Note: the PDK is modified. The flow below ran on IHP SG13G2 with a modified .lib file, in which the cells' delays, pin capacitances and power were randomly rescaled. The results are therefore not those of the original IHP SG13G2. The other PDK files (.lef, .gds, wire RC) are unchanged.

## src/rtl/uncached_storer_pkg.sv

```systemverilog
// Shared AXI constants for the uncached load/store path: IDs, FSM encodings,
// size and response codes, plus the storer's debug view.
package uncached_storer_pkg;

   // AXI write/read IDs owned by the uncached path
   localparam logic [3:0] STORER_AXI_ID = 4'b0011;
   localparam logic [3:0] LOADER_AXI_ID = 4'b0010;

   // Uncached storer FSM encodings
   localparam logic [2:0] ST_IDLE = 3'd0;
   localparam logic [2:0] ST_REQ  = 3'd1;
   localparam logic [2:0] ST_ADDR = 3'd2;
   localparam logic [2:0] ST_RESP = 3'd3;
   localparam logic [2:0] ST_DONE = 3'd4;

   // Uncached loader FSM encodings
   localparam logic [2:0] LD_IDLE = 3'd0;
   localparam logic [2:0] LD_REQ  = 3'd1;
   localparam logic [2:0] LD_ADDR = 3'd2;
   localparam logic [2:0] LD_DATA = 3'd3;
   localparam logic [2:0] LD_DONE = 3'd4;

   // AXI transfer size codes (bytes = 1 << size)
   localparam logic [2:0] AXI_SIZE_BYTE = 3'd0;
   localparam logic [2:0] AXI_SIZE_HALF = 3'd1;
   localparam logic [2:0] AXI_SIZE_WORD = 3'd2;

   localparam logic [1:0] AXI_RESP_OKAY = 2'b00;

   typedef struct packed {
      logic [2:0] state;
      logic       awPending;
      logic       wPending;
      logic       bPending;
   } storer_dbg_t;

   // A store only starts for an uncached, enabled access touching at least one lane
   function automatic logic storeStart(input logic uncached, input logic we,
                                       input logic [3:0] wsel);
      return uncached & we & (wsel != 4'b0000);
   endfunction

endpackage

```

## src/rtl/uncached_storer_if.sv

```systemverilog
// Arbiter-side bus of the uncached storer: request/grant plus AXI AW, W and B.
// Handshake: a beat transfers on a rising clk edge where valid & ready are both
// high; valid, once raised, stays high with stable payload until that edge.
interface uncached_storer_if;
   logic        req;
   logic        grnt;
   logic [3:0]  awid;
   logic [31:0] awaddr;
   logic [2:0]  awsize;
   logic        awvalid;
   logic        awready;
   logic [31:0] wdata;
   logic [3:0]  wstrb;
   logic        wlast;
   logic        wvalid;
   logic        wready;
   logic [3:0]  bid;
   logic [1:0]  bresp;
   logic        bvalid;
   logic        bready;

   modport master (
      output req, awid, awaddr, awsize, awvalid, wdata, wstrb, wlast, wvalid, bready,
      input  grnt, awready, wready, bid, bresp, bvalid
   );

   modport slave (
      input  req, awid, awaddr, awsize, awvalid, wdata, wstrb, wlast, wvalid, bready,
      output grnt, awready, wready, bid, bresp, bvalid
   );
endinterface

```

## src/rtl/uncached_storer_size_decode.sv

```systemverilog
// Maps a byte-lane select to an AXI size code and the aligned low address bits.
module uncached_size_decode
   import uncached_storer_pkg::*;
(
   input  logic [3:0] wsel,
   input  logic [1:0] addrLo,
   output logic [2:0] awsize,
   output logic [1:0] awaddrLo
);

   always_comb begin
      awsize = AXI_SIZE_WORD;
      case (wsel)
         4'b0001, 4'b0010, 4'b0100, 4'b1000: awsize = AXI_SIZE_BYTE;
         4'b0011, 4'b1100:                   awsize = AXI_SIZE_HALF;
         default:                            awsize = AXI_SIZE_WORD;
      endcase
   end

   // Odd lane patterns go out as a full word; wstrb still masks the bytes
   always_comb begin
      awaddrLo = 2'b00;
      case (awsize)
         AXI_SIZE_BYTE: awaddrLo = addrLo;
         AXI_SIZE_HALF: awaddrLo = {addrLo[1], 1'b0};
         default:       awaddrLo = 2'b00;
      endcase
   end

endmodule

```

## src/rtl/uncached_storer.sv

```systemverilog
// Single-beat AXI write engine for uncached CPU stores: latches the store,
// requests the bus, issues AW and W independently, then waits for its B response.
module uncached_storer
   import uncached_storer_pkg::*;
#(
   parameter logic [3:0] AXI_ID = STORER_AXI_ID
)(
   input  logic                clk,
   input  logic                rst,
   uncached_storer_if.master   bus,
   input  logic                cpu_uncached,
   input  logic                cpu_we,
   input  logic [31:0]         cpu_addr,
   input  logic [31:0]         cpu_wdata,
   input  logic [3:0]          cpu_wsel,
   output logic                cpu_Stall,
   output logic                bus_err,
   output storer_dbg_t         dbg
);

   logic [2:0]  state;
   logic [31:0] addrQ;
   logic [31:0] dataQ;
   logic [3:0]  wselQ;
   logic        reqQ;
   logic        awvalidQ;
   logic        wvalidQ;
   logic        breadyQ;
   logic        busErrQ;

   logic        start;
   logic        awFire;
   logic        wFire;
   logic        awDone;
   logic        wDone;
   logic        bHit;
   logic [2:0]  awsizeDec;
   logic [1:0]  awaddrLoDec;

   assign start  = storeStart(cpu_uncached, cpu_we, cpu_wsel);
   assign awFire = awvalidQ & bus.awready;
   assign wFire  = wvalidQ & bus.wready;
   // A channel is finished once its valid has dropped or it handshakes this cycle
   assign awDone = ~awvalidQ | bus.awready;
   assign wDone  = ~wvalidQ | bus.wready;
   assign bHit   = bus.bvalid & (bus.bid == AXI_ID);

   uncached_size_decode uSizeDecode (
      .wsel     (wselQ),
      .addrLo   (addrQ[1:0]),
      .awsize   (awsizeDec),
      .awaddrLo (awaddrLoDec)
   );

   always_ff @(posedge clk or posedge rst) begin
      if (rst) begin
         state    <= ST_IDLE;
         addrQ    <= 32'd0;
         dataQ    <= 32'd0;
         wselQ    <= 4'd0;
         reqQ     <= 1'b0;
         awvalidQ <= 1'b0;
         wvalidQ  <= 1'b0;
         breadyQ  <= 1'b0;
         busErrQ  <= 1'b0;
      end else begin
         case (state)
            ST_IDLE: begin
               awvalidQ <= 1'b0;
               wvalidQ  <= 1'b0;
               breadyQ  <= 1'b0;
               if (start) begin
                  addrQ <= cpu_addr;
                  dataQ <= cpu_wdata;
                  wselQ <= cpu_wsel;
                  reqQ  <= 1'b1;
                  state <= ST_REQ;
               end else begin
                  reqQ <= 1'b0;
               end
            end
            ST_REQ: begin
               if (bus.grnt) begin
                  awvalidQ <= 1'b1;
                  wvalidQ  <= 1'b1;
                  state    <= ST_ADDR;
               end
            end
            ST_ADDR: begin
               if (awFire) awvalidQ <= 1'b0;
               if (wFire)  wvalidQ  <= 1'b0;
               if (awDone && wDone) begin
                  breadyQ <= 1'b1;
                  state   <= ST_RESP;
               end
            end
            ST_RESP: begin
               // Responses carrying another master's ID are not ours to consume
               if (bHit) begin
                  breadyQ <= 1'b0;
                  busErrQ <= (bus.bresp != AXI_RESP_OKAY);
                  state   <= ST_DONE;
               end
            end
            ST_DONE: begin
               reqQ    <= 1'b0;
               busErrQ <= 1'b0;
               state   <= ST_IDLE;
            end
            default: begin
               reqQ     <= 1'b0;
               awvalidQ <= 1'b0;
               wvalidQ  <= 1'b0;
               breadyQ  <= 1'b0;
               busErrQ  <= 1'b0;
               state    <= ST_IDLE;
            end
         endcase
      end
   end

   // The IDLE term lets the pipeline freeze in the same cycle the store appears
   assign cpu_Stall = ((state == ST_IDLE) & start) |
                      (state == ST_REQ) | (state == ST_ADDR) | (state == ST_RESP);
   assign bus_err   = busErrQ;

   assign bus.req     = reqQ;
   assign bus.awid    = AXI_ID;
   assign bus.awaddr  = {addrQ[31:2], awaddrLoDec};
   assign bus.awsize  = awsizeDec;
   assign bus.awvalid = awvalidQ;
   assign bus.wdata   = dataQ;
   assign bus.wstrb   = wselQ;
   assign bus.wlast   = 1'b1;
   assign bus.wvalid  = wvalidQ;
   assign bus.bready  = breadyQ;

   assign dbg.state     = state;
   assign dbg.awPending = awvalidQ;
   assign dbg.wPending  = wvalidQ;
   assign dbg.bPending  = breadyQ;

endmodule

```

## src/flat_wrapper.sv

```systemverilog
// flat-port wrapper written by rule: the top's interface ports become plain ports
module uncached_storer_flat import uncached_storer_pkg::*;
#(
   parameter logic [3:0] AXI_ID = STORER_AXI_ID
)
  (clk, rst, cpu_uncached, cpu_we, cpu_addr, cpu_wdata, cpu_wsel, cpu_Stall, bus_err, dbg, bus_req, bus_awid, bus_awaddr, bus_awsize, bus_awvalid, bus_wdata, bus_wstrb, bus_wlast, bus_wvalid, bus_bready, bus_grnt, bus_awready, bus_wready, bus_bid, bus_bresp, bus_bvalid);
  uncached_storer_if bus_i ();
  input  logic clk;
  input  logic rst;
  input  logic cpu_uncached;
  input  logic cpu_we;
  input  logic [31:0] cpu_addr;
  input  logic [31:0] cpu_wdata;
  input  logic [3:0] cpu_wsel;
  output logic cpu_Stall;
  output logic bus_err;
  output storer_dbg_t dbg;
  output wire logic [$bits(bus_i.req)-1:0] bus_req;
  output wire logic [$bits(bus_i.awid)-1:0] bus_awid;
  output wire logic [$bits(bus_i.awaddr)-1:0] bus_awaddr;
  output wire logic [$bits(bus_i.awsize)-1:0] bus_awsize;
  output wire logic [$bits(bus_i.awvalid)-1:0] bus_awvalid;
  output wire logic [$bits(bus_i.wdata)-1:0] bus_wdata;
  output wire logic [$bits(bus_i.wstrb)-1:0] bus_wstrb;
  output wire logic [$bits(bus_i.wlast)-1:0] bus_wlast;
  output wire logic [$bits(bus_i.wvalid)-1:0] bus_wvalid;
  output wire logic [$bits(bus_i.bready)-1:0] bus_bready;
  input wire logic [$bits(bus_i.grnt)-1:0] bus_grnt;
  input wire logic [$bits(bus_i.awready)-1:0] bus_awready;
  input wire logic [$bits(bus_i.wready)-1:0] bus_wready;
  input wire logic [$bits(bus_i.bid)-1:0] bus_bid;
  input wire logic [$bits(bus_i.bresp)-1:0] bus_bresp;
  input wire logic [$bits(bus_i.bvalid)-1:0] bus_bvalid;
  assign bus_req = bus_i.req;
  assign bus_awid = bus_i.awid;
  assign bus_awaddr = bus_i.awaddr;
  assign bus_awsize = bus_i.awsize;
  assign bus_awvalid = bus_i.awvalid;
  assign bus_wdata = bus_i.wdata;
  assign bus_wstrb = bus_i.wstrb;
  assign bus_wlast = bus_i.wlast;
  assign bus_wvalid = bus_i.wvalid;
  assign bus_bready = bus_i.bready;
  assign bus_i.grnt = bus_grnt;
  assign bus_i.awready = bus_awready;
  assign bus_i.wready = bus_wready;
  assign bus_i.bid = bus_bid;
  assign bus_i.bresp = bus_bresp;
  assign bus_i.bvalid = bus_bvalid;
  uncached_storer #(.AXI_ID(AXI_ID)) u_core (.clk(clk), .rst(rst), .bus(bus_i), .cpu_uncached(cpu_uncached), .cpu_we(cpu_we), .cpu_addr(cpu_addr), .cpu_wdata(cpu_wdata), .cpu_wsel(cpu_wsel), .cpu_Stall(cpu_Stall), .bus_err(bus_err), .dbg(dbg));
endmodule
```

## config.mk

```make
export PLATFORM = ihp-sg13g2
export DESIGN_NAME = uncached_storer_flat
export DESIGN_NICKNAME = d
export VERILOG_FILES = /design/src/rtl/uncached_storer_pkg.sv /design/src/rtl/uncached_storer_if.sv /design/src/rtl/uncached_storer_size_decode.sv /design/src/rtl/uncached_storer.sv /design/src/flat_wrapper.sv
export SDC_FILE = /design/constraint.sdc
export NUM_CORES = 1
export LEC_CHECK = 0
export ABC_AREA = 1
export CORE_ASPECT_RATIO = 1.75
export CORE_MARGIN = 25
export CORE_UTILIZATION = 41
export DETAILED_ROUTE_END_ITERATION = 16
export DONT_BUFFER_PORTS = 1
export GPL_ROUTABILITY_DRIVEN = 0
export LIB_FILES = /design/modified/sg13g2_stdcell_typ_1p20V_25C.lib
export PLACE_DENSITY = 0.58
export SLEW_MARGIN = 40
export SYNTH_ARGS = -nofsm -noshare
export SYNTH_HDL_FRONTEND = slang
export SYNTH_SLANG_ARGS = --single-unit
```

## constraint.sdc

```tcl
create_clock -name clk -period 2.6 [get_ports clk]
set_input_delay 0.78 -clock clk [delete_from_list [all_inputs] [get_ports clk]]
set_output_delay 0.78 -clock clk [all_outputs]
set_load 0.03 [all_outputs]
```

## ihp-sg13g2_excerpts/config.mk

```make
# Some lines of ihp-sg13g2/config.mk
# A value set with ?= is a default, which the design's own settings replace.
export DONT_USE_CELLS += \
sg13g2_lgcp_1 \
sg13g2_sighold \
sg13g2_slgcp_1 \
sg13g2_dfrbp_2
export IO_PLACER_V ?= Metal2
export IO_PLACER_H ?= Metal3
export CORE_MARGIN ?= 17.5
export PLACE_DENSITY ?= 0.65
export MIN_ROUTING_LAYER    ?= Metal2
export MAX_ROUTING_LAYER    ?= Metal5
```

## ihp-sg13g2_excerpts/tech.lef

```lef
# Some lines of ihp-sg13g2/lef/sg13g2_tech.lef
LAYER Metal2
  TYPE ROUTING ;
  DIRECTION VERTICAL ;
  PITCH 0.48 ;
  WIDTH 0.20 ;
END Metal2
LAYER Metal3
  TYPE ROUTING ;
  DIRECTION HORIZONTAL ;
  PITCH 0.42 ;
  WIDTH 0.20 ;
END Metal3
LAYER Metal4
  TYPE ROUTING ;
  DIRECTION VERTICAL ;
  PITCH 0.48 ;
  WIDTH 0.20 ;
END Metal4
LAYER Metal5
  TYPE ROUTING ;
  DIRECTION HORIZONTAL ;
  PITCH 0.42 ;
  WIDTH 0.20 ;
END Metal5
# Some lines of ihp-sg13g2/lef/sg13g2_stdcell.lef
SITE CoreSite
  CLASS CORE ;
  SIZE 0.48 BY 3.78 ;
END CoreSite
```

## ihp-sg13g2_excerpts/setRC.tcl

```tcl
# Some lines of ihp-sg13g2/setRC.tcl
# Resistance in kohm and capacitance in pF, per um of wire. Final timing uses extracted values instead.
set_layer_rc -layer Metal2 -resistance 2.53519E-03 -capacitance 1.69121E-04
set_layer_rc -layer Metal3 -resistance 1.54329E-03 -capacitance 1.82832E-04
set_layer_rc -layer Metal4 -resistance 6.31424E-04 -capacitance 1.66454E-04
set_layer_rc -layer Metal5 -resistance 6.84051E-04 -capacitance 8.57431E-05
set_wire_rc -signal -resistance 2.07259E-03 -capacitance 1.73072E-04
set_wire_rc -clock -resistance 2.48603E-03 -capacitance 1.44812E-04
```

## ihp-sg13g2_excerpts/modified/cells.lib

```liberty
/* modified .lib: these are not the original PDK's values */
/* Excerpt of the modified library that the flow read. Cells: for some kinds of gate, the type with
   the most total area after synthesis of run 1. Some cells of the worst setup path after synthesis
   of run 1 are included. Some of that path's arcs have their delay table, with only the index
   points near the path's slews and loads. Further tables are examples, with their first few index
   points only. Other cells, attributes and tables are omitted. */
/* /design/modified/sg13g2_stdcell_typ_1p20V_25C.lib (modified) */
library (sg13g2_stdcell_typ_1p20V_25C) {
  delay_model : table_lookup;
  capacitive_load_unit (1,pf);
  leakage_power_unit : "1pW";
  time_unit : "1ns";
  voltage_unit : "1V";
  nom_voltage : 1.2;
  power_lut_template (POWER_7x7ds1) {
    variable_1 : input_transition_time;
    variable_2 : total_output_net_capacitance;
  }
  lu_table_template (TIMING_DELAY_7x7ds1) {
    variable_1 : input_net_transition;
    variable_2 : total_output_net_capacitance;
  }
  power_lut_template (passive_POWER_7x1ds1) {
    variable_1 : input_transition_time;
  }
  cell (sg13g2_a21oi_1) {
    area : 9.072;
    cell_leakage_power : 72.1205;
    pin (Y) {
      direction : "output";
      function : "!((A1*A2)+B1)";
      max_capacitance : 0.3;
      timing () {
        related_pin : "A1";
        timing_sense : negative_unate;
        timing_type : combinational;
        cell_rise (TIMING_DELAY_7x7ds1) {
          index_1 ("0.0186, 0.0966");
          index_2 ("0.001, 0.0234, 0.039");
          values ( \
            "0.0539467, 0.205508, 0.309046", \
            "0.083545, 0.242836, 0.346862" \
          );
        }
      }
    }
    pin (A1) {
      direction : "input";
      capacitance : 0.00304406;
    }
    pin (A2) {
      direction : "input";
      capacitance : 0.00307998;
    }
    pin (B1) {
      direction : "input";
      capacitance : 0.00290707;
    }
  }
  cell (sg13g2_and2_1) {
    area : 9.072;
    cell_leakage_power : 169.26;
    pin (X) {
      direction : "output";
      function : "(A*B)";
      max_capacitance : 0.3;
      timing () {
        related_pin : "A";
        timing_sense : positive_unate;
        timing_type : combinational;
        cell_rise (TIMING_DELAY_7x7ds1) {
          index_1 ("0.0186, 0.0966, 0.174");
          index_2 ("0.001, 0.0234");
          values ( \
            "0.0742532, 0.151292", \
            "0.110306, 0.188434", \
            "0.133964, 0.213018" \
          );
        }
      }
    }
    pin (A) {
      direction : "input";
      capacitance : 0.0029748;
    }
    pin (B) {
      direction : "input";
      capacitance : 0.00296726;
    }
  }
  cell (sg13g2_buf_1) {
    area : 7.2576;
    cell_leakage_power : 71.7061;
    pin (X) {
      direction : "output";
      function : "A";
      max_capacitance : 0.3;
      internal_power () {
        related_pin : "A";
        rise_power (POWER_7x7ds1) {
          index_1 ("0.0186, 0.0966, 0.174");
          index_2 ("0.001, 0.0234, 0.039");
          values ( \
            "0.00337151, 0.00361341, 0.0036072", \
            "0.0032114, 0.00340967, 0.00345499", \
            "0.00323381, 0.00337927, 0.00338435" \
          );
        }
      }
    }
    pin (A) {
      direction : "input";
      capacitance : 0.0028066;
    }
  }
  cell (sg13g2_buf_8) {
    area : 23.5872;
    pin (X) {
      direction : "output";
      function : "A";
      max_capacitance : 2.4;
      timing () {
        related_pin : "A";
        timing_sense : positive_unate;
        timing_type : combinational;
        cell_fall (TIMING_DELAY_7x7ds1) {
          index_1 ("0.0186, 0.0966");
          index_2 ("0.001, 0.1872");
          values ( \
            "0.0460198, 0.0938663", \
            "0.0731445, 0.121874" \
          );
        }
      }
    }
    pin (A) {
      direction : "input";
      capacitance : 0.0106216;
    }
  }
  cell (sg13g2_dfrbpq_1) {
    area : 48.9888;
    cell_leakage_power : 321.625;
    pin (Q) {
      direction : "output";
      function : "IQ";
      max_capacitance : 0.3;
      timing () {
        related_pin : "CLK";
        timing_sense : non_unate;
        timing_type : rising_edge;
        cell_rise (TIMING_DELAY_7x7ds1) {
          index_1 ("0.0186, 0.0966");
          index_2 ("0.001, 0.0234");
          values ( \
            "0.112545, 0.15952", \
            "0.139596, 0.186985" \
          );
        }
      }
    }
    pin (CLK) {
      direction : "input";
      capacitance : 0.00301895;
      internal_power () {
        rise_power (passive_POWER_7x1ds1) {
          index_1 ("0.0186, 0.0966, 0.174");
          values ( \
            "0.00640714, 0.00618309, 0.0061984" \
          );
        }
      }
    }
    pin (D) {
      direction : "input";
      capacitance : 0.00154739;
    }
    pin (RESET_B) {
      direction : "input";
      capacitance : 0.00554446;
    }
    ff (IQ,IQN) {
      clear : "RESET_B'";
      clocked_on : "CLK";
      next_state : "D";
    }
  }
  cell (sg13g2_inv_1) {
    area : 5.4432;
    cell_leakage_power : 56.0728;
    pin (Y) {
      direction : "output";
      function : "!(A)";
      max_capacitance : 0.3;
      timing () {
        related_pin : "A";
        timing_sense : negative_unate;
        timing_type : combinational;
        cell_rise (TIMING_DELAY_7x7ds1) {
          index_1 ("0.0186, 0.0966");
          index_2 ("0.001, 0.0234, 0.039");
          values ( \
            "0.0224155, 0.0925376, 0.139669", \
            "0.0434184, 0.138843, 0.187853" \
          );
        }
      }
    }
    pin (A) {
      direction : "input";
      capacitance : 0.00272408;
    }
  }
  cell (sg13g2_mux2_1) {
    area : 18.144;
    cell_leakage_power : 278.363;
    pin (X) {
      direction : "output";
      function : "(!S*A0)+(S*A1)";
      max_capacitance : 0.3;
      timing () {
        related_pin : "A0";
        timing_sense : positive_unate;
        timing_type : combinational;
        cell_rise (TIMING_DELAY_7x7ds1) {
          index_1 ("0.0186, 0.0966");
          index_2 ("0.001, 0.0234");
          values ( \
            "0.0614324, 0.116346", \
            "0.0890472, 0.144219" \
          );
        }
      }
      internal_power () {
        related_pin : "S";
        rise_power (POWER_7x7ds1) {
          index_1 ("0.0186, 0.0966, 0.174");
          index_2 ("0.001, 0.0234, 0.039");
          values ( \
            "0.00535529, 0.00557985, 0.00559607", \
            "0.0053014, 0.00551457, 0.00554903", \
            "0.005283, 0.00545439, 0.00549073" \
          );
        }
      }
    }
    pin (A0) {
      direction : "input";
      capacitance : 0.00272494;
    }
    pin (A1) {
      direction : "input";
      capacitance : 0.00282692;
    }
    pin (S) {
      direction : "input";
      capacitance : 0.0049493;
    }
  }
  cell (sg13g2_nand2_1) {
    area : 7.2576;
    cell_leakage_power : 69.8712;
    pin (Y) {
      direction : "output";
      function : "!(A*B)";
      max_capacitance : 0.3;
      timing () {
        related_pin : "A";
        timing_sense : negative_unate;
        timing_type : combinational;
        cell_rise (TIMING_DELAY_7x7ds1) {
          index_1 ("0.0186, 0.0966, 0.174");
          index_2 ("0.001, 0.0234, 0.039");
          values ( \
            "0.0231724, 0.0885975, 0.132698", \
            "0.0445797, 0.132103, 0.177777", \
            "0.0552629, 0.166574, 0.217703" \
          );
        }
        cell_fall (TIMING_DELAY_7x7ds1) {
          index_1 ("0.0186, 0.0966");
          index_2 ("0.0234, 0.039");
          values ( \
            "0.126625, 0.191641", \
            "0.168911, 0.234781" \
          );
        }
      }
    }
    pin (A) {
      direction : "input";
      capacitance : 0.0040403;
    }
    pin (B) {
      direction : "input";
      capacitance : 0.00416937;
    }
  }
  cell (sg13g2_nor2_1) {
    area : 7.2576;
    cell_leakage_power : 92.0451;
    pin (Y) {
      direction : "output";
      function : "!(A+B)";
      max_capacitance : 0.3;
      timing () {
        related_pin : "A";
        timing_sense : negative_unate;
        timing_type : combinational;
        cell_rise (TIMING_DELAY_7x7ds1) {
          index_1 ("0.0186, 0.0966, 0.174");
          index_2 ("0.001, 0.0234");
          values ( \
            "0.0440453, 0.181563", \
            "0.0688911, 0.214242", \
            "0.0823914, 0.242756" \
          );
        }
      }
    }
    pin (A) {
      direction : "input";
      capacitance : 0.00288865;
    }
    pin (B) {
      direction : "input";
      capacitance : 0.00277311;
    }
  }
  cell (sg13g2_o21ai_1) {
    area : 9.072;
    cell_leakage_power : 154.501;
    pin (Y) {
      direction : "output";
      function : "!((A1+A2)*B1)";
      max_capacitance : 0.3;
      timing () {
        related_pin : "A1";
        timing_sense : negative_unate;
        timing_type : combinational;
        cell_rise (TIMING_DELAY_7x7ds1) {
          index_1 ("0.0186, 0.0966, 0.174");
          index_2 ("0.001, 0.0234");
          values ( \
            "0.0721888, 0.241517", \
            "0.102976, 0.276515", \
            "0.122995, 0.306466" \
          );
        }
      }
    }
    pin (A1) {
      direction : "input";
      capacitance : 0.0032704;
    }
    pin (A2) {
      direction : "input";
      capacitance : 0.00324038;
    }
    pin (B1) {
      direction : "input";
      capacitance : 0.00311334;
    }
  }
  cell (sg13g2_tiehi) {
    area : 7.2576;
    cell_leakage_power : 39.4849;
    pin (L_HI) {
      direction : "output";
      function : "1";
    }
  }
}
```

Results with the modified .lib:
Word level (Yosys, flattened, before mapping)

Cells that the tools add are included.
Widths: inputs -> output; s select.

Eq/ne operators: 18
Mux-type cells: 19
Bitwise operators: 16
Reductions and logical operators: 17

Operator list:

| operator           | count |
|---|---|
| $eq 4x2->1 const B | 3 |
| $mux 3             | 4 |
| $pmux 3 s4         | 1 |
| $ne 2x1->1 const B | 5 |
| $pmux 1 s3         | 3 |
| $reduce_and 3->1   | 3 |
| $eq 4x4->1 const B | 2 |
| $pmux 2 s2         | 2 |
| $mux 1             | 7 |
| $and 1x1->1        | 6 |
| $eq 3x1->1 const B | 2 |
| $eq 3x2->1 const B | 2 |
| $logic_not 3->1    | 2 |
| $reduce_or 2->1    | 3 |
| $reduce_or 3->1    | 2 |
| $not 1->1          | 5 |
| $or 1x1->1         | 5 |
| $eq 4x1->1 const B | 1 |
| $eq 4x3->1 const B | 1 |
| $pmux 1 s2         | 2 |
| $reduce_and 2->1   | 2 |
| $reduce_and 4->1   | 1 |
| $reduce_bool 4->1  | 1 |
| $reduce_or 4->1    | 1 |
| 4 further kinds    | 4 |

Flip-flop bits (word level): 76
Output and inout port bits: 88
Logic and storage cells: 79

Longest topological paths before layout

Gate-level depths: netlist of run 1.

Depth in word-level cells: 6
Depth in mapped cells: 8
Mapped depth without buffers: 8

Modules after synthesis

A second synthesis of run 1 with hierarchy kept.

Cell total of the unflattened synthesis: 273
Area total of the unflattened synthesis: 6174.4 µm²

By module, submodules not included:

| module               | times used | cells each | area each (µm²) |
|---|---|---|---|
| uncached_storer      | 1          | 256        | 6007.5 |
| uncached_size_decode | 1          | 17         | 166.9 |

Worst setup path after synthesis of run 1

OpenSTA, ideal clock, no wires.

Kind: input -> output
Start point: input port cpu_wsel[2]
End point: output port cpu_Stall
Arrival: 1.301 ns
Setup slack: 0.519 ns
Stages: 7
Buffers on the path: 1
Path through: nor2_1 > nand2_1 > nand2_1 > nor2_2 > buf_8 > inv_1 > nand2_1

Word-level cells in the longest chain between the ends: 6

Ends and longest elaborated chain:

| element                  | RTL line                  | source |
|---|---|---|
| from (decl)              | flat_wrapper.sv:14        | `input logic [3:0] cpu_wsel;` |
| $reduce_bool 4->1        | uncached_storer_pkg.sv:40 | `return uncached & we & (wsel != 4'b0000);` |
| $and 1x1->1              | uncached_storer_pkg.sv:40 |  |
| $and 1x1->1              | uncached_storer.sv:123    | `assign cpu_Stall = ((state == ST_IDLE) & start) \|` |
| $or 1x1->1               | uncached_storer.sv:123    |  |
| $or 1x1->1 (2 in series) | uncached_storer.sv:124    | `(state == ST_REQ) \| (state == ST_ADDR) \| (state == ST_RESP);` |
| to (decl)                | flat_wrapper.sv:15        | `output logic cpu_Stall;` |

No other way between the ends.

Worst setup path after layout of run 1

Start point: register u_core.wselQ[3], in the netlist u_core.bus.wstrb[3]
End point: output port bus_awaddr[1]

Word-level cells in the longest chain between the ends: 5
Elaborated cells on any way between the ends: 12
Classes of those cells: eq/ne: 7; mux: 2; reduce/logical: 3

Ends and longest elaborated chain:

| element                                                   | RTL line                          | source |
|---|---|---|
| from (decl)                                               | uncached_storer.sv:24             | `logic [3:0] wselQ;` |
| from (signal assigned)                                    | uncached_storer.sv:75             | `wselQ <= cpu_wsel;` |
| $eq 4x1->1 (tied with other cells)                        | uncached_storer_size_decode.sv:13 | `case (wsel)` |
| $reduce_or 4->1 / $reduce_or 2->1 (equally long branches) | uncached_storer_size_decode.sv:13 |  |
| $pmux 2 s2 (*)                                            | uncached_storer_size_decode.sv:13 |  |
| named net bus_awsize[1]                                   | flat_wrapper.sv:21                | `output wire logic [$bits(bus_i.awsize)-1:0] bus_awsize;` |
| $eq 3x1->1 / $logic_not 3->1 (equally long branches)      | uncached_storer_size_decode.sv:23 | `case (awsize)` |
| $pmux 2 s2 (*)                                            | uncached_storer_size_decode.sv:23 |  |
| to (decl)                                                 | flat_wrapper.sv:20                | `output wire logic [$bits(bus_i.awaddr)-1:0] bus_awaddr;` |

Mark *: on every way through the listed nets, which the timed path passes. The rest lies on a longest branch.

The excerpt's cells in the synthesized netlist of run 1

Instances and area:

| cell type        | count | area of all instances (µm²) |
|---|---|---|
| dfrbpq_1         | 76    | 3723.1 |
| mux2_1           | 62    | 1124.9 |
| buf_1            | 39    | 283.0 |
| nand2_1          | 26    | 188.7 |
| buf_8            | 5     | 117.9 |
| o21ai_1          | 12    | 108.9 |
| nor2_1           | 13    | 94.3 |
| inv_1            | 14    | 76.2 |
| a21oi_1          | 5     | 45.4 |
| and2_1           | 3     | 27.2 |
| tiehi            | 1     | 7.3 |
| other types (12) | 26    | 263.1 |
| all cells        | 282   | 6060.1 |

Worst setup path after synthesis of run 1, arc by arc

OpenSTA, ideal clock, no wires.

Kind: input -> output
Input arrival: 0.7800 ns

Arcs:

| cell type | pins   | edge in and out | input slew (ns) | load capacitance (pF) | arc delay (ns) | output arrival (ns) |
|---|---|---|---|---|---|---|
| nor2_1    | A to Y | fall to rise    | 0.0000          | 0.0043                | 0.0583         | 0.8383 |
| nand2_1   | B to Y | rise to fall    | 0.0546          | 0.0040                | 0.0608         | 0.8991 |
| nand2_1   | A to Y | fall to rise    | 0.0421          | 0.0099                | 0.0582         | 0.9572 |
| nor2_2    | B to Y | rise to fall    | 0.0554          | 0.0168                | 0.0579         | 1.0152 |
| buf_8     | A to X | fall to fall    | 0.0469          | 0.0648                | 0.0724         | 1.0875 |
| inv_1     | A to Y | fall to rise    | 0.0294          | 0.0073                | 0.0460         | 1.1336 |
| nand2_1   | A to Y | rise to fall    | 0.0430          | 0.0300                | 0.1675         | 1.3010 |

Arrival: 1.3010 ns
Data required time: 1.8200 ns
Setup slack: 0.5190 ns

Results with the modified .lib:
==> qor.csv, run 1 <==
stage,metric,value,unit
outcome,status,"complete, but fails checks",
outcome,failing checks,max-fanout violations,
synthesis,register bit total from synthesis,76,
sta,RSZ-0062 raised after global routing,false,
global_route,Overall Global Routing Usage,0.0599,
die,I/O pins,170,
critical_path,startpoint types,flip-flop,
sta,fmax,446,MHz
power_and_ir_drop,Comb pwr share,0.168,
power_and_ir_drop,internal power,2.20,mW
power_and_ir_drop,Pwr Total,3.83,mW
sta,max_slew headroom,0.781,
die,Tap Cells,0,
synthesis,Syn Area/Cell,21.5,sq um
critical_path,Crit Path Class,reg -> out,
clock_network,Root Driver,buf_8,
critical_path,CP required,1820,ps
drt,detailed-route via count,1873,
clock_network,CTS Sinks,76,
global_route,first-pass GRT wire length,18000,um
clock_network,clk slew on worst S/H paths,20,ps
drt,vias per cell,6.55,
power_and_ir_drop,sw frac,0.426,
power_and_ir_drop,static leakage power,377,nW
layout,P&R area growth vs syn,9.67,%
global_route,number of global-route vias before repair,2042,
global_route,initial antenna violation count,0,
drt,Detail Route Antenna Nets,0,
drt,DRC errors left,0,
clock_network,cts hold-fix bufs,0,
clock_network,Skew-Pair Late Insertion Delay,230,ps
die,initial core utilization,0.419,
sta,Worst-Margin Slew,548,ps
synthesis,Ys Warns,1,
synthesis,sequential area share after synthesis,0.614,
die,Site Rows,42,
sta,fin. max-slew vios,0,
drt,post-DR wirelength/cell,44.7,um
sta,final period utilization,0.862,
hold_path,Hold Crit Class,reg -> reg,
clock_network,Setup Buffers After CTS,0,
sta,skew final,6.28,ps
critical_path,Critical Path AT,1460,ps
job,max cap viols,0,
clock_network,TritonCTS clock tree,done,
drt,DRT Pass-1 Iters,4,
drt,DR iter-0 viols,70,
clock_network,Max Buffers Root-to-Sink,2,
synthesis,post-synthesis cell count,282,
layout,Inserted Diodes,0,
power_and_ir_drop,clock share of power,0.254,
global_route,largest net degree at the start of global routing,17,
placement,DPL Wire Length,10800,um
die,core box area,14500,sq um
die,die area,29900,sq um
critical_path,CP Max Fanout,3,
sta,max-fanout violation count,1,
layout,Util after Layout,0.459,
global_route,"Remaining Overflow, GRT",0,
die,Die Width,142,um
critical_path,CP top delay family,simple AND/OR/NAND/NOR gates,
sta,min Tclk post-route,2240,ps
sta,Final TNS setup,0,ps
critical_path,critical path cell sequence,inv_1 > nand2_1 > and2_1 > a21oi_1 > buf_1 > nor2_1 > nor2_1 > buf_1,
power_and_ir_drop,PD cells,577,nW/um^2
drt,"wirelength, routed",12800,um
critical_path,"slowest stage delay, CP",350,ps
power_and_ir_drop,maximum VDD drop,0.00423,V
layout,layout cell share with drive strength beyond 1,0.112,
critical_path,CP Buf/Inv Count,3,
clock_network,# H-tree levels,4,
clock_network,Resized cells post-CTS,0,
power_and_ir_drop,P_sw,1.63,mW
synthesis,Syn Std Cell Area,6060,sq um
sta,Final Hold Fails,0,
power_and_ir_drop,Seq pwr share,0.577,
placement,IO Port Bufs,0,
critical_path,crit end category,primary output,
critical_path,slowest CP cell,nor2_1,
clock_network,CTS Buf Count,17,
die,Die Y,211,um
sta,setup violators final,0,
layout,Layout Nets,366,
synthesis,post-synthesis cell type count,23,
area by class of cell:
type                            instances  area, sq um
Clock buffer                           21          786
Inverter                               16         90.7
Multi-Input combinational cell        141         1800
Sequential cell                        76         3720
Tie cell                                6         43.5
Timing Repair Buffer                   26          205
Fill cell                             784         7830
stage by stage:
| step | instance area (sq um) | std cells | hold slack [ps] | setup WS (ps) |
|---|---|---|---|---|
| final | 6650 | 286 | 255 | 358 |
| after global routing | 6650 | 286 | 279 | 245 |
| after detailed placement | 5860 | 265 | 253 | 488 |
| after floorplan | 6090 | 286 | 219 | 188 |
| after CTS | 6650 | 286 | 258 | 347 |
| after global placement | 5860 | 265 | 257 | 508 |
cells in the mapped netlist:
cell type   n  share of area
nand2_1    26          0.031
buf_2       2         0.0030
nand2_2     1         0.0018
nor2_2      5         0.0090
buf_8       5          0.019
tiehi       1         0.0012
tielo       1         0.0012
dfrbpq_1   76           0.61
nor2_1     13          0.016
inv_2       2         0.0024
nor3_2      2         0.0054
a22oi_1     1         0.0018
nand3_1     1         0.0015
a21oi_1     5         0.0075
o21ai_1    12          0.018
nand2b_1    4         0.0060
and2_1      3         0.0045
nor3_1      3         0.0045
inv_1      14          0.013
nor2b_1     3         0.0045
buf_4       1         0.0024
mux2_1     62           0.19
buf_1      39          0.047
worst min-delay path, cell delays in order (launching register included):
cell	delay [ps]
dfrbpq_1	120
inv_1	50
o21ai_1	70
power by group through the flow:
stage | Clock [mW] | Combinational [mW] | Sequential (mW)
2_1_floorplan | 0 | 0.833 | 1.83
3_3_place_gp | 0 | 0.636 | 2.26
3_5_place_dp | 0 | 0.649 | 2.25
4_1_cts | 0.999 | 0.652 | 2.25
5_1_grt | 1.04 | 0.731 | 2.29
6_report | 0.975 | 0.646 | 2.21
layout by cell type (no fill, tap or decap), types with 4 or more instances in the layout:
| cell type | netlist | routed |
|---|---|---|
| a21oi_1 | 5 | 5 |
| buf_1 | 39 | 25 |
| buf_16 | 0 | 16 |
| buf_2 | 2 | 4 |
| dfrbpq_1 | 76 | 76 |
| inv_1 | 14 | 14 |
| mux2_1 | 62 | 62 |
| nand2_1 | 26 | 26 |
| nand2b_1 | 4 | 4 |
| nor2_1 | 13 | 13 |
| nor2_2 | 5 | 5 |
| o21ai_1 | 12 | 12 |
state kept, by name, indices dropped and copies added, names as in the netlist:
signal              flops
u_core.bus_err          1
u_core.bus.wvalid       1
u_core.state            3
u_core.bus.bready       1
u_core.addrQ           32
u_core.bus.awvalid      1
u_core.bus.wstrb        4
u_core.bus.wdata       32
u_core.bus.req          1
cell families (layout without fill, tap and decap cells):
kind of cell / count (synthesis) / after routing / synth area share
AOI/OAI and AO/OA: 18 / 18 / 0.0272
and+or+nand+nor: 61 / 61 / 0.0838
other: 2 / 6 / 0.00240
DFF: 76 / 76 / 0.614
muxes: 62 / 62 / 0.186
buffers and inverters: 63 / 63 / 0.0865
path summary, 6_finish.rpt:
path / startpoint / to / slack (ps) / depth (start not counted)
max in group asynchronous: rst / u_core.addrQ[29] / 1430 / 3
min in group asynchronous: rst / u_core.addrQ[14] / 780 / 1
hold reg to reg: u_core.addrQ[1] / u_core.addrQ[1] / 260 / 2
hold / removal: u_core.addrQ[1] / u_core.addrQ[1] / 260 / 2
setup reg to reg: u_core.state[0] / u_core.addrQ[11] / 1040 / 9
setup / recovery: u_core.bus.wstrb[3] / bus_awaddr[1] / 360 / 8
layer usage:
layer / wire length, um / up-vias / GRT usage
Metal2: 7060 / 898 / 0.157
Metal1: - / 952 / -
Metal3: 5600 / 23 / 0.0891
Metal4: 118 / 0 / 0
Metal5: 0 / - / 0
(Power assumes the default switching activity.)
==> inputs of run 2 (changes only) <==
CORE_UTILIZATION = 61   (was 41)
PLACE_DENSITY = 0.81   (was 0.58)
SLEW_MARGIN = 20   (was 40)
Results with the modified .lib:
==> run 2 against run 1 <==
Compared with the run above: the run still ends with max-fanout violations unresolved; clock skew shrank 1.9 ps; highest routed layer unchanged; combinational power shrank 3%; global-route usage grew 1.5 points; fmax grew 4.9%; design area shrank 5.6%; critical endpoint is now cpu_Stall; die area shrank 24%; non-clock buffer count is the same; critical path depth shrank 3; total power shrank 9.8%.
==> qor.csv, run 2 (synthesis results as in run 1) <==
stage,metric,value,unit
layout,P&R area growth vs syn,3.50,%
clock_network,cts hold-fix bufs,0,
sta,Worst-Margin Slew,501,ps
die,Die Width,125,um
clock_network,TritonCTS clock tree,done,
critical_path,R2R cell count,7,
drt,post-DR wirelength/cell,43.1,um
critical_path,worst reg2reg setup slack,1260,ps
clock_network,Skew-Pair Late Insertion Delay,250,ps
sta,min Tclk post-route,2140,ps
layout,most frequent cells in the layout,"dfrbpq_1, mux2_1, nand2_1, buf_1, buf_8",
clock_network,CTS Buf Count,17,
clock_network,Resized cells post-CTS,0,
global_route,largest net degree at the start of global routing,17,
sta,setup violators final,0,
clock_network,Root Driver,buf_4,
die,core box area,9620,sq um
clock_network,# H-tree levels,4,
layout,"most common cell after layout, fill and taps aside",dfrbpq_1,
critical_path,Worst Setup SP,cpu_we,
drt,"wirelength, routed",12300,um
power_and_ir_drop,Pwr Total,3.46,mW
critical_path,RR Startpoint,u_core.state[0],
global_route,Metal2 usage,0.198,
clock_network,CTS Sinks,76,
clock_network,clk slew on worst S/H paths,20,ps
drt,DRT Pass-1 Iters,4,
drt,detailed-route via count,1815,
global_route,number of global-route vias before repair,1969,
critical_path,crit end category,primary output,
global_route,"Remaining Overflow, GRT",0,
placement,placed instance area,5840,sq um
sta,final period utilization,0.822,
placement,IO Port Bufs,0,
job,max cap viols,0,
global_route,GRT Max-Usage Layer,Metal2,
critical_path,R2R Path End,u_core.addrQ[30],
die,Die Y,182,um
sta,RSZ-0062 raised after global routing,false,
sta,fin. max-slew vios,0,
layout,final instance area,6270,sq um
drt,DRC errors left,0,
global_route,grt Metal3 use,0.111,
sta,skew final,4.43,ps
sta,max_slew headroom,0.800,
critical_path,CP required,1820,ps
sta,fmax,468,MHz
layout,register area,3720,sq um
layout,area of the multi-input gates,1800,sq um
layout,layout cell share with drive strength beyond 1,0.108,
outcome,status,"complete, but fails checks",
power_and_ir_drop,PD cells,552,nW/um^2
hold_path,Hold Crit Class,reg -> reg,
critical_path,Crit Path Class,in -> out,
placement,DPL Wire Length,10600,um
layout,Layout Nets,366,
global_route,initial antenna violation count,0,
critical_path,startpoint types,input pin,
power_and_ir_drop,static leakage power,178,nW
die,Site Rows,34,
die,die area,22800,sq um
layout,Inserted Diodes,0,
layout,# fillers,439,
critical_path,Critical Path AT,1360,ps
sta,max-fanout violation count,1,
die,initial core utilization,0.630,
sta,worst hold margin,257,ps
sta,Final TNS setup,0,ps
drt,Detail Route Antenna Nets,0,
drt,vias per cell,6.35,
die,I/O pins,170,
global_route,global routing Metal4 resource utilization,0.000404,
global_route,Overall Global Routing Usage,0.0751,
drt,DR iter-0 viols,90,
sta,Final Hold Fails,0,
outcome,failing checks,max-fanout violations,
global_route,first-pass GRT wire length,17500,um
critical_path,CP Max Fanout,7,
clock_network,Max Buffers Root-to-Sink,2,
power_and_ir_drop,maximum VDD drop,0.00295,V
die,Tap Cells,0,
clock_network,Setup Buffers After CTS,0,
critical_path,critical path capture point,cpu_Stall,
run 2: cell count changes in the layout (fill, tap and decap cells not counted):
cell,change
buf_4,+1
buf_1,+1
buf_8,+14
buf_16,-16
run 2: area by class of cell:
class,instances,share of cell area
clock buffers,21,0.0683
inverters,16,0.0145
multi-input cells,141,0.287
flip-flops and latches,76,0.594
tie cells,6,0.00694
repair buffers,26,0.0301
run 2: critical path, stage by stage:
cell,delay (ps)
and2_1,90
nand2_1,80
nor2_2,150
inv_1,100
nand2_1,150
run 2: power by group:
part / internal (mW) / switching (mW) / total [mW]
Clock: 0.289 / 0.323 / 0.612
Combinational: 0.256 / 0.373 / 0.628
Sequential: 1.38 / 0.839 / 2.22
run 2: metal layers:
| layer | vias up | wire, um | share of wire |
|---|---|---|---|
| Metal5 | - | 0 | 0 |
| Metal4 | 0 | 63 | 0.0051 |
| Metal3 | 20 | 5280 | 0.43 |
| Metal2 | 840 | 6980 | 0.57 |
| Metal1 | 955 | - | - |
run 2: per-stage QoR:
| stage | instances | utilization | worst slack, ps |
|---|---|---|---|
| 6_report | 286 | 0.652 | 462 |
| 5_1_grt | 286 | 0.652 | 328 |
| 2_1_floorplan | 286 | - | 188 |
| 3_5_place_dp | 265 | 0.607 | 432 |
| 4_1_cts | 286 | 0.652 | 434 |
| 3_3_place_gp | 265 | 0.607 | 446 |
run 2: worst min-delay path by stage:
stage,slack (ps),to,startpoint,depth (start not counted)
global route,280,u_core.addrQ[1],u_core.addrQ[1],2
finish,260,u_core.addrQ[1],u_core.addrQ[1],2
detailed placement,250,u_core.addrQ[0],u_core.addrQ[0],2
global placement,250,u_core.addrQ[0],u_core.addrQ[0],2
floorplan,220,u_core.addrQ[10],u_core.addrQ[10],1
CTS,260,u_core.addrQ[0],u_core.addrQ[0],2
==> inputs of run 3 (changes only) <==
ABC_AREA = 0   (was 1)
CORE_UTILIZATION = 55   (was 61)
PLACE_DENSITY = 0.77   (was 0.81)
clock period = 1.8 ns   (was 2.6 ns; I/O delays follow)
Results with the modified .lib:
==> run 3 against run 2 <==
Compared with the run above: the run still ends with max-fanout violations unresolved; design area decreased by 0.98%; critical path depth decreased by 1; register-to-register slack got worse by 510 ps; global-route usage decreased by 0.46 points; sequential cell count unchanged; die area increased by 5.6%; routed wire length about the same; via count decreased by 6.1%; clock skew increased by 2.2 ps; clock-buffer cell count unchanged.
==> qor.csv, run 3 <==
stage,metric,value,unit
layout,P&R area growth vs syn,4.71,%
global_route,largest net degree at the start of global routing,17,
critical_path,Crit path depth,4,
critical_path,critical path cell sequence,nor2_1 > nand3b_1 > o21ai_1 > and2_1,
drt,vias per cell,6.58,
sta,Final Hold Fails,0,
synthesis,sequential area share after synthesis,0.628,
power_and_ir_drop,clock share of power,0.184,
critical_path,CP Max Fanout,6,
clock_network,# H-tree levels,4,
sta,final period utilization,0.905,
power_and_ir_drop,Seq pwr share,0.662,
critical_path,slowest CP cell,and2_1,
power_and_ir_drop,sw frac,0.428,
global_route,first-pass GRT wire length,17000,um
die,Tap Cells,0,
global_route,initial antenna violation count,0,
layout,most frequent cells in the layout,"dfrbpq_1, mux2_1, buf_1",
drt,DR iter-0 viols,88,
global_route,GRT Max-Usage Layer,Metal2,
die,Site Rows,35,
sta,min Tclk post-route,1630,ps
hold_path,Hold Path Depth,1,
layout,Layout Nets,339,
layout,"most common cell after layout, fill and taps aside",dfrbpq_1,
layout,# fillers,492,
drt,post-DR wirelength/cell,47.5,um
global_route,grt Metal3 use,0.101,
critical_path,CP required,1260,ps
drt,DRC errors left,0,
hold_path,Hold Crit Class,reg -> reg,
critical_path,R2R Path End,u_core.bus.wstrb[0],
layout,Util after Layout,0.604,
global_route,Metal2 usage,0.189,
hold_path,Hold Path Sink,u_core.addrQ[1],
die,Die Width,129,um
sta,fin. max-slew vios,0,
die,die area,24100,sq um
die,I/O pins,170,
global_route,global routing Metal4 resource utilization,0,
sta,Final TNS setup,0,ps
sta,RSZ-0062 raised after global routing,false,
power_and_ir_drop,maximum VDD drop,0.00616,V
synthesis,Syn Std Cell Area,5930,sq um
die,initial core utilization,0.577,
critical_path,"slowest stage delay, CP",240,ps
layout,Inserted Diodes,0,
synthesis,Synth area leaders,"dfrbpq_1, mux2_1, buf_1",
critical_path,CP top delay family,simple AND/OR/NAND/NOR gates,
job,max cap viols,0,
synthesis,register bit total from synthesis,76,
clock_network,Root Driver,buf_4,
sta,setup violators final,0,
layout,layout cell share with drive strength beyond 1,0.104,
synthesis,Synth top area share,0.628,
synthesis,predominant post-synthesis flop cell,dfrbpq_1,
critical_path,startpoint types,flip-flop,
global_route,number of global-route vias before repair,1838,
drt,Detail Route Antenna Nets,0,
power_and_ir_drop,P_sw,2.05,mW
sta,max_slew headroom,0.883,
critical_path,Critical Path AT,1090,ps
critical_path,RR Startpoint,u_core.state[2],
clock_network,Skew-Pair Late Insertion Delay,250,ps
layout,final instance area,6210,sq um
layout,register area,3720,sq um
outcome,failing checks,max-fanout violations,
hold_path,hold wc startpoint,u_core.addrQ[1],
outcome,status,"complete, but fails checks",
clock_network,Resized cells post-CTS,0,
synthesis,Ys Warns,1,
clock_network,cts hold-fix bufs,0,
synthesis,"count leader, synth",dfrbpq_1,
clock_network,CTS Sinks,76,
power_and_ir_drop,internal power,2.73,mW
clock_network,Max Buffers Root-to-Sink,2,
critical_path,worst reg2reg setup slack,750,ps
synthesis,"top cells by count, synth","dfrbpq_1, mux2_1, buf_1",
sta,worst hold margin,230,ps
critical_path,R2R cell count,4,
placement,DPL Wire Length,10500,um
global_route,"Remaining Overflow, GRT",0,
sta,Worst-Margin Slew,294,ps
clock_network,Setup Buffers After CTS,0,
clock_network,clk slew on worst S/H paths,20,ps
die,Die Y,187,um
sta,max-fanout violation count,1,
synthesis,cell taking the most area after synthesis,dfrbpq_1,
synthesis,post-synthesis cell count,253,
power_and_ir_drop,static leakage power,210,nW
sta,fmax,614,MHz
critical_path,crit end category,primary output,
placement,IO Port Bufs,0,
synthesis,post-synthesis cell type count,28,
drt,DRT Pass-1 Iters,4,
die,core box area,10300,sq um
critical_path,Crit Path Class,reg -> out,
global_route,Overall Global Routing Usage,0.0705,
clock_network,TritonCTS clock tree,done,
critical_path,CP Buf/Inv Count,0,
drt,detailed-route via count,1705,
clock_network,CTS Buf Count,17,
placement,placed instance area,5780,sq um
layout,area of the multi-input gates,1790,sq um
sta,skew final,6.64,ps
power_and_ir_drop,PD cells,770,nW/um^2
power_and_ir_drop,Comb pwr share,0.155,
synthesis,Syn Area/Cell,23.4,sq um
drt,"wirelength, routed",12300,um
## run 3: final cells by class
type / count / area share
multi-input combinational: 125 / 0.288
sequential: 76 / 0.599
inverter: 2 / 0.00204
tie: 6 / 0.00701
clock buffer: 21 / 0.0689
timing repair buffer: 29 / 0.0342
## run 3: cells by family after synthesis
| family | count (synthesis) | share of synthesized area |
|---|---|---|
| DFF | 76 | 0.628 |
| other | 2 | 0.00245 |
| buffers and inverters | 50 | 0.0679 |
| muxes | 68 | 0.208 |
| and+or+nand+nor | 42 | 0.0682 |
| xor gates and xnor gates | 2 | 0.00489 |
| AOI/OAI and AO/OA | 13 | 0.0208 |
## run 3: metal layers
metal,wire (um),part of all wire,up-vias
Metal1,-,-,904
Metal2,7210,0.59,784
Metal3,5010,0.41,17
Metal4,89,0.0072,0
Metal5,0,0,-
## run 3: metrics by stage
| stage | instances | setup slack (ps) | total power [mW] |
|---|---|---|---|
| after floorplan | 257 | 294 | 3.65 |
| after global placement | 238 | 242 | 3.92 |
| after detailed placement | 238 | 245 | 3.96 |
| after CTS | 259 | 139 | 4.86 |
| after global routing | 259 | 25.6 | 5.05 |
| final | 259 | 171 | 4.78 |
## run 3: worst max path at each step
stage	startpoint	endpoint
floorplan	cpu_wsel[0]	cpu_Stall
finish	u_core.bus.wstrb[2]	bus_awaddr[0]
global placement	cpu_wsel[0]	cpu_Stall
CTS	u_core.bus.wstrb[3]	bus_awaddr[0]
detailed placement	cpu_wsel[0]	cpu_Stall
global route	u_core.bus.wstrb[3]	bus_awaddr[0]
## run 3: power groups by stage
stage / Sequential, mW / Combinational (mW) / Clock [mW]
6_report: 3.16 / 0.740 / 0.879
5_1_grt: 3.26 / 0.828 / 0.960
4_1_cts: 3.21 / 0.752 / 0.901
3_5_place_dp: 3.22 / 0.741 / 0
3_3_place_gp: 3.20 / 0.719 / 0
2_1_floorplan: 2.64 / 1.01 / 0
